==> config.mk <==
export PLATFORM = asap7
export DESIGN_NAME = dot_flat
export DESIGN_NICKNAME = d
export VERILOG_FILES = /design/src/rtl/dot_if.sv /design/src/rtl/dot.sv /design/src/flat_wrapper.sv
export SDC_FILE = /design/constraint.sdc
export NUM_CORES = 1
export LEC_CHECK = 0
export ABC_AREA = 1
export BUFFER_PORTS_ARGS = -buffer_cell BUFx2_ASAP7_75t_R
export CAP_MARGIN = 20
export CORE_UTILIZATION = 45
export CORNER = BC
export CTS_BUF_LIST = BUFx16f_ASAP7_75t_R
export DETAILED_ROUTE_END_ITERATION = 7
export HOLD_SLACK_MARGIN = 15.0
export SLEW_MARGIN = 20
export SYNTH_ARGS = -nofsm -noshare
export SYNTH_HDL_FRONTEND = slang
export SYNTH_SLANG_ARGS = --single-unit
==> constraint.sdc <==
# times in ps, capacitances in fF
create_clock -name clk -period 1483 [get_ports clk]
set_clock_uncertainty 10 [all_clocks]
set_input_delay 0 -clock clk [delete_from_list [all_inputs] [get_ports clk]]
set_output_delay 0 -clock clk [all_outputs]
set_load 0.5 [all_outputs]
==> src/rtl/dot_if.sv <==
// Handshake bundle between an operand source, the dot-product unit
// and its result consumer.
interface dot_if #(
    parameter int ARGW = 16,
    parameter int RESW = 24
);
    logic [2*ARGW-1:0] arg_data;
    logic              arg_valid;
    logic              arg_ready;
    logic [RESW-1:0]   res_data;
    logic              res_valid;
    logic              res_ready;

    modport master (
        output arg_data,
        output arg_valid,
        input  arg_ready,
        input  res_data,
        input  res_valid,
        output res_ready
    );

    modport slave (
        input  arg_data,
        input  arg_valid,
        output arg_ready,
        output res_data,
        output res_valid,
        input  res_ready
    );
endinterface

==> src/rtl/dot.sv <==
// Fixed-point dot product: accumulates LEN scaled products a*b,
// then presents the sum until the consumer takes it.
module dot #(
    parameter int ARGW = 16,
    parameter int RESW = 24,
    parameter int FRAC = 8,
    parameter int LEN  = 4
) (
    input logic  clk,
    input logic  rst,
    dot_if.slave bus
);
    localparam int CW = (LEN > 1) ? $clog2(LEN) : 1;
    localparam logic [CW-1:0] LAST = CW'(LEN - 1);

    typedef enum logic {
        ACCUM,
        OUTPUT
    } state_t;

    state_t state;
    state_t state_nx;

    logic                   run;
    logic [CW-1:0]          cnt;
    logic [CW-1:0]          cnt_nx;
    logic signed [RESW-1:0] acc;
    logic signed [RESW-1:0] acc_nx;

    logic signed [ARGW-1:0]   a;
    logic signed [ARGW-1:0]   b;
    logic signed [2*ARGW-1:0] prod;
    logic signed [2*ARGW-1:0] shf;
    logic signed [RESW-1:0]   term;

    logic take;
    logic give;

    assign a    = bus.arg_data[2*ARGW-1:ARGW];
    assign b    = bus.arg_data[ARGW-1:0];
    assign prod = a * b;
    assign shf  = prod >>> FRAC;
    // Signed size cast: truncates when narrower, sign-extends when wider.
    assign term = RESW'(shf);

    assign bus.arg_ready = run && (state == ACCUM);
    assign bus.res_valid = (state == OUTPUT);
    assign bus.res_data  = acc;

    assign take = bus.arg_valid && bus.arg_ready;
    assign give = bus.res_valid && bus.res_ready;

    always_ff @(posedge clk or negedge rst) begin
        if (!rst) begin
            state <= ACCUM;
            run   <= 1'b0;
            cnt   <= '0;
            acc   <= '0;
        end else begin
            state <= state_nx;
            run   <= 1'b1;
            cnt   <= cnt_nx;
            acc   <= acc_nx;
        end
    end

    always_comb begin
        state_nx = state;
        cnt_nx   = cnt;
        acc_nx   = acc;
        unique case (state)
            ACCUM: begin
                if (take) begin
                    acc_nx = (cnt == '0) ? term : acc + term;
                    if (cnt == LAST) begin
                        cnt_nx   = '0;
                        state_nx = OUTPUT;
                    end else begin
                        cnt_nx = cnt + 1'b1;
                    end
                end
            end
            OUTPUT: begin
                if (give) begin
                    state_nx = ACCUM;
                end
            end
            default: begin
                state_nx = ACCUM;
            end
        endcase
    end
endmodule

==> src/flat_wrapper.sv <==
// flat-port wrapper written by rule: the top's interface ports become plain ports
module dot_flat 
#(
    parameter int ARGW = 16,
    parameter int RESW = 24,
    parameter int FRAC = 8,
    parameter int LEN  = 4
)
  (clk, rst, bus_arg_data, bus_arg_valid, bus_arg_ready, bus_res_data, bus_res_valid, bus_res_ready);
  dot_if #(.ARGW(ARGW), .RESW(RESW)) bus_i ();
  input logic clk;
  input logic rst;
  input wire logic [$bits(bus_i.arg_data)-1:0] bus_arg_data;
  input wire logic [$bits(bus_i.arg_valid)-1:0] bus_arg_valid;
  output wire logic [$bits(bus_i.arg_ready)-1:0] bus_arg_ready;
  output wire logic [$bits(bus_i.res_data)-1:0] bus_res_data;
  output wire logic [$bits(bus_i.res_valid)-1:0] bus_res_valid;
  input wire logic [$bits(bus_i.res_ready)-1:0] bus_res_ready;
  assign bus_i.arg_data = bus_arg_data;
  assign bus_i.arg_valid = bus_arg_valid;
  assign bus_arg_ready = bus_i.arg_ready;
  assign bus_res_data = bus_i.res_data;
  assign bus_res_valid = bus_i.res_valid;
  assign bus_i.res_ready = bus_res_ready;
  dot #(.ARGW(ARGW), .RESW(RESW), .FRAC(FRAC), .LEN(LEN)) u_core (.clk(clk), .rst(rst), .bus(bus_i));
endmodule
==> results of run 1 <==
## state kept, by name, summed over array words and instances, names as in the netlist
name and cells:
u_core.bus.res_data 24, u_core.cnt 2, u_core.bus.res_valid 1, u_core.run 1
## layout by cell type (no fill, tap or decap), types with 17 or more instances in the layout
cell type	count
BUFx2	73
INVx1	506
NOR2x1	150
FAx1	233
AND2x2	277
OA21x2	17
NAND2x1	96
OAI21x1	105
XOR2x2	108
TIEHIx1	29
XNOR2x2	20
DFFASRHQNx1	28
AO21x1	75
AOI21x1	102
## stage by stage
step	cells	setup WS [ps]
detailed placement	2081	632
global route	2097	625
floorplan	1927	760
CTS	2097	665
global placement	2081	647
finish	2097	665
## cell families (layout without fill, tap and decap cells)
group | after synthesis | in the layout
other | 1 | 29
buffers and inverters | 579 | 595
adder cells (fa/ha/maj) | 239 | 239
AO/OA/AOI/OAI | 335 | 335
AND/OR/NAND/NOR | 585 | 585
XOR/XNOR | 132 | 132
flip-flops | 28 | 28
## final timing paths
| path | cells past startpoint | start | slack [ps] | endpoint |
|---|---|---|---|---|
| min in group clk | 7 | bus_res_ready | 23 | u_core.bus.res_valid$_DFF_PN0_ |
| max in group asynchronous | 5 | rst | 1420 | u_core.bus.res_data[8]$_DFFE_PN0P_ |
| setup / recovery | 30 | bus_arg_data[2] | 665 | u_core.bus.res_data[21]$_DFFE_PN0P_ |
| setup reg to reg | 18 | u_core.bus.res_data[0]$_DFFE_PN0P_ | 1137 | u_core.bus.res_data[21]$_DFFE_PN0P_ |
| hold reg to reg | 1 | u_core.bus.res_data[14]$_DFFE_PN0P_ | 35 | u_core.bus.res_data[14]$_DFFE_PN0P_ |
| hold / removal | 5 | rst | 20 | u_core.run$_DFF_PN0_ |
## per-layer routing
metal / global-route usage [%] / up-vias / routed length [um]
M1: - / 5133 / -
M2: 24.3 / 8058 / 1630
M3: 19.3 / 621 / 1970
M4: 1.15 / 34 / 291
M5: 0.777 / 0 / 37
M6: 0 / 0 / 0
M7: 0 / - / 0
## cell type report
| class | instances | area share (%) |
|---|---|---|
| flip-flops and latches | 28 | 5.13 |
| tie cells | 29 | 0.613 |
| repair buffers | 73 | 2.57 |
| clock inverters | 1 | 0.0282 |
| inverters | 518 | 11.0 |
| multi-input cells | 1291 | 78.0 |
| well taps | 154 | 2.17 |
| clock buffers | 3 | 0.465 |
## worst max-delay path: cells and delay by family
| family | cells | cell delay (ps) |
|---|---|---|
| compound gates | 6 | 101 |
| xor+xnor | 3 | 88 |
| fa+ha+maj | 7 | 350 |
| buf+inv | 4 | 128 |
| simple gates | 10 | 157 |
## what timing repair did
item | 4_1_cts | 5_1_grt
hold endpoints to repair | 38 | 0
setup buffers | 0 | 0
hold buffers | 12 | 0
==> flow_summary.yaml, run 1 <==
outcome:
  status: "complete, no violations"
synthesis:
  synth_ff_type: "DFFASRHQNx1"
  synth_most_common_cell: "INVx1"
  syn_area_per_cell_um2: 0.105
  syn-cell-area_um2: 200
  synth_fa_ha_area_share_pct: 24.2
  synth_xor_area_share_pct: 10.6
  synth_compound_area_share_pct: 18.8
  synth_comb_area_leader: "simple AND/OR/NAND/NOR gates"
  synth-simple-area-share_pct: 27.2
  synthDistinctLibCells: 39
  synthTopCellsByArea: "FAx1 (24%), AND2x2 (12%), INVx1 (11%), XOR2x2 (8.7%), NOR2x1 (6.6%)"
  syn_inst: 1899
  synth.top_cell.area_share_pct: 23.8
  synth_top_area_cell: "FAx1"
  ys_seq_area_share_pct: 5.31
  yosysWarnings: 1
  synth-async-reset-ratio_pct: 100
  ys_ff_latch: 28
  synth_common_cells: "INVx1 (506), AND2x2 (277), FAx1 (233)"
sta:
  slew-limit-headroom_pct: 47.3
  max_slew.worst_pin.slew_ps: 169
  hold-worst-slack_ps: 19.6
  setup_tns_ps: 0
  setup_violations: 0
  post-route-min-period_ps: 818
  max_freq_mhz: 1220
  fin_crit_sh_pct: 55.2
  drv_slew: 0
  hold_viol_final: 0
  rsz0062_at_grt: "false"
floorplanning:
  dieArea_um2: 532
  die_w_um: 23.1
  coreArea_um2: 437
  initial_utilization_pct: 45.7
  pin_count: 62
  std_cell_rows: 77
  die-height_um: 23.1
placed_design:
  dp_hpwl_um: 3430
  port-buffer-count: 61
  gp_congestion: 0.587
  place_area_um2: 205
cts:
  numCtsBuffers: 3
  clk_latency_ps: 31
  cts_resized: 0
  cts_htree_levels: 1
  cts_root_buffer: "BUFx16f"
  cts_tree: "built"
  clk_pin_slew_worst_paths_ps: 11
  clock_sinks: 28
  clockBufferDepth: 2
global_route:
  track_usage_pct: 9.39
  grt-ovfl-total: 0
  grt_max_degree: 29
  first_global_vias: 13419
  grt_pass1_wl_um: 6660
critical_path:
  crit_arrival_ps: 834
  cp.required_ps: 1498
  path_max_fanout: 18
  cpPeakStageDelay_ps: 104
  slowest_stage: "FAx1"
  start_kind: "input pin"
  end_kind: "flip-flop"
  critPathKind: "input pin to flip-flop"
route:
  vias: 13846
  drc: 0
  antenna_left: 0
  drt_iter0_markers: 278
  routed_wl_um: 3940
  via_per_inst: 6.60
  detail_route.wl_per_cell_um: 1.88
  first_pass_iters: 4
final_layout:
  seq_area_um2: 10.6
  drive_gt1_share_pct: 28.1
  insertedDiodeCount: 0
  multi_input_area_um2: 161
  fill_cells: 2429
  syn_to_final_growth_pct: 3.62
  final_core_util_pct: 47.4
  fin_area_um2: 207
  nNetsFinal: 2213
min_path:
  min_path_type: "input pin to async pin"
run:
  drv_cap: 0
Power of run 1 is not shown: default switching activity piles up to over one toggle a cycle in this logic, so the estimate is an artifact.
==> run 2: changes to the inputs <==
PLACE_DENSITY = 0.66   (was not set)
clock period = 739 ps   (was 1483 ps; I/O delays follow)
==> run 2 against run 1 <==
  * Sequential cell count stayed put
  * Die area did not move
  * First-iteration DRC count increased by 35%
  * Worst hold slack lost 0.64 ps
  * Design area is 1.4% higher
  * Count of clock-buffer cells in the layout unchanged
  * Register-to-register slack worse by 740 ps
  * Critical path depth is 1 higher
  * Sequential share of layout area down 0.072 points
  * Via count shrank 0.46%
==> flow_summary.yaml, run 2 (synthesized netlist as in run 1, its figures left out) <==
route:
  drc: 0
  detail_route.wl_per_cell_um: 1.82
  antenna_left: 0
  via_per_inst: 6.47
  first_pass_iters: 4
  vias: 13783
  drt_iter0_markers: 375
  routed_wl_um: 3870
global_route:
  grt-ovfl-total: 0
  track_usage_pct: 9.25
  grt_pass1_wl_um: 6590
  grt_max_degree: 29
  first_global_vias: 13539
cts:
  clockBufferDepth: 2
  cts_htree_levels: 1
  cts_resized: 0
  clk_pin_slew_worst_paths_ps: 10
  cts_root_buffer: "BUFx16f"
  numCtsBuffers: 3
  clk_latency_ps: 31
  clock_sinks: 28
  cts_tree: "built"
critical_path:
  cp.required_ps: 745
  cp.depth: 31
  path_buf_inv: 6
  cp_common_cell: "FAx1"
  critPathKind: "input pin to flip-flop"
  crit_arrival_ps: 711
  start_kind: "input pin"
  path_delay_family: "adder cells"
  path_max_fanout: 13
  slowest_stage: "FAx1"
  cpPeakStageDelay_ps: 59
  end_kind: "flip-flop"
  r2r_cells: 18
floorplanning:
  dieArea_um2: 532
  die_w_um: 23.1
  initial_utilization_pct: 45.7
  std_cell_rows: 77
  pin_count: 62
  die-height_um: 23.1
  coreArea_um2: 437
sta:
  setup_violations: 0
  slew-limit-headroom_pct: 62.9
  setup_slack_ps: 34.4
  rsz0062_at_grt: "false"
  fin_crit_sh_pct: 95.3
  max_slew.worst_pin.slew_ps: 119
  max_freq_mhz: 1420
  drv_slew: 0
  setup_tns_ps: 0
  post-route-min-period_ps: 705
  hold_viol_final: 0
final_layout:
  syn_to_final_growth_pct: 5.09
  final_common_cell: "INVx1"
  drive_gt1_share_pct: 29.3
  nNetsFinal: 2246
  fill_cells: 2341
  largest_reg_flops: 24
  final_cell_mix: "INVx1 (506), AND2x2 (277), FAx1 (233)"
  insertedDiodeCount: 0
placed_design:
  pre_cts_ws_ps: 2.30
  port-buffer-count: 61
  dp_hpwl_um: 3470
  gp_congestion: 0.579
outcome:
  status: "complete, no violations"
run:
  drv_cap: 0
min_path:
  min_path_type: "input pin to async pin"
run 2: cell types whose count changed in the layout (fill, tap and decap cells not counted):
cell / before / now
BUFx3: 0 / 31
BUFx6f: 0 / 2
INVx2: 12 / 11
run 2: metal layers:
layer,part of all wire [%],up-vias,track usage (%),routed length (um)
M1,-,5205,-,-
M2,40,7907,23.3,1530
M3,51,640,19.3,1980
M4,8.5,31,1.33,328
M5,0.88,0,0.837,34
M6,0,0,0,0
M7,0,-,0,0
run 2: through the flow:
step,instance area [um^2],utilization [%],cells,hold slack [ps]
final,210,48.1,2129,19.0
after CTS,210,48.1,2129,18.6
after global placement,208,47.7,2114,7.63
after global routing,210,48.1,2129,20.2
after floorplan,201,-,1927,-26.9
after detailed placement,208,47.7,2114,7.76
run 2: worst reg2reg max path, stage delays in order, from the launching register on:
cell	delay [ps]
DFFASRHQNx1	42
INVx1	11
NAND2x1	15
FAx1	25
MAJx2	29
NOR2x1	12
NOR2x1	12
FAx1	17
INVx1	19
MAJx2	24
AOI21x1	14
NOR2x2	13
NOR2x1	15
OAI21x1	16
NAND2x1	14
NOR2x1	11
OR3x1	23
AOI21x1	11
OAI21x1	9
run 2: repair_timing:
action / CTS / global route
hold buffers: 12 / 0
hold endpoints to repair: 38 / 0
setup buffers: 0 / 0
run 2: area by class of cell:
| class | instances | area (um^2) | share of cell area, % |
|---|---|---|---|
| multi-input cells | 1291 | 161 | 76.9 |
| inverters | 518 | 22.9 | 10.9 |
| flip-flops and latches | 28 | 10.6 | 5.06 |
| repair buffers | 106 | 8.33 | 3.97 |
| well taps | 154 | 4.49 | 2.14 |
| tie cells | 29 | 1.27 | 0.604 |
| clock buffers | 3 | 0.962 | 0.458 |
run 2: worst paths after layout:
check,endpoint,slack (ps),start
min reg2reg,u_core.bus.res_data[14]$_DFFE_PN0P_,35,u_core.bus.res_data[14]$_DFFE_PN0P_
min,u_core.bus.res_data[23]$_DFFE_PN0P_,19,rst
max reg2reg,u_core.bus.res_data[21]$_DFFE_PN0P_,392,u_core.bus.res_data[0]$_DFFE_PN0P_
max,u_core.bus.res_data[23]$_DFFE_PN0P_,34,bus_arg_data[2]
min in group clk,u_core.bus.res_valid$_DFF_PN0_,21,bus_res_ready
max in group asynchronous,u_core.bus.res_data[0]$_DFFE_PN0P_,675,rst
Power of run 2 is left out for the same reason.
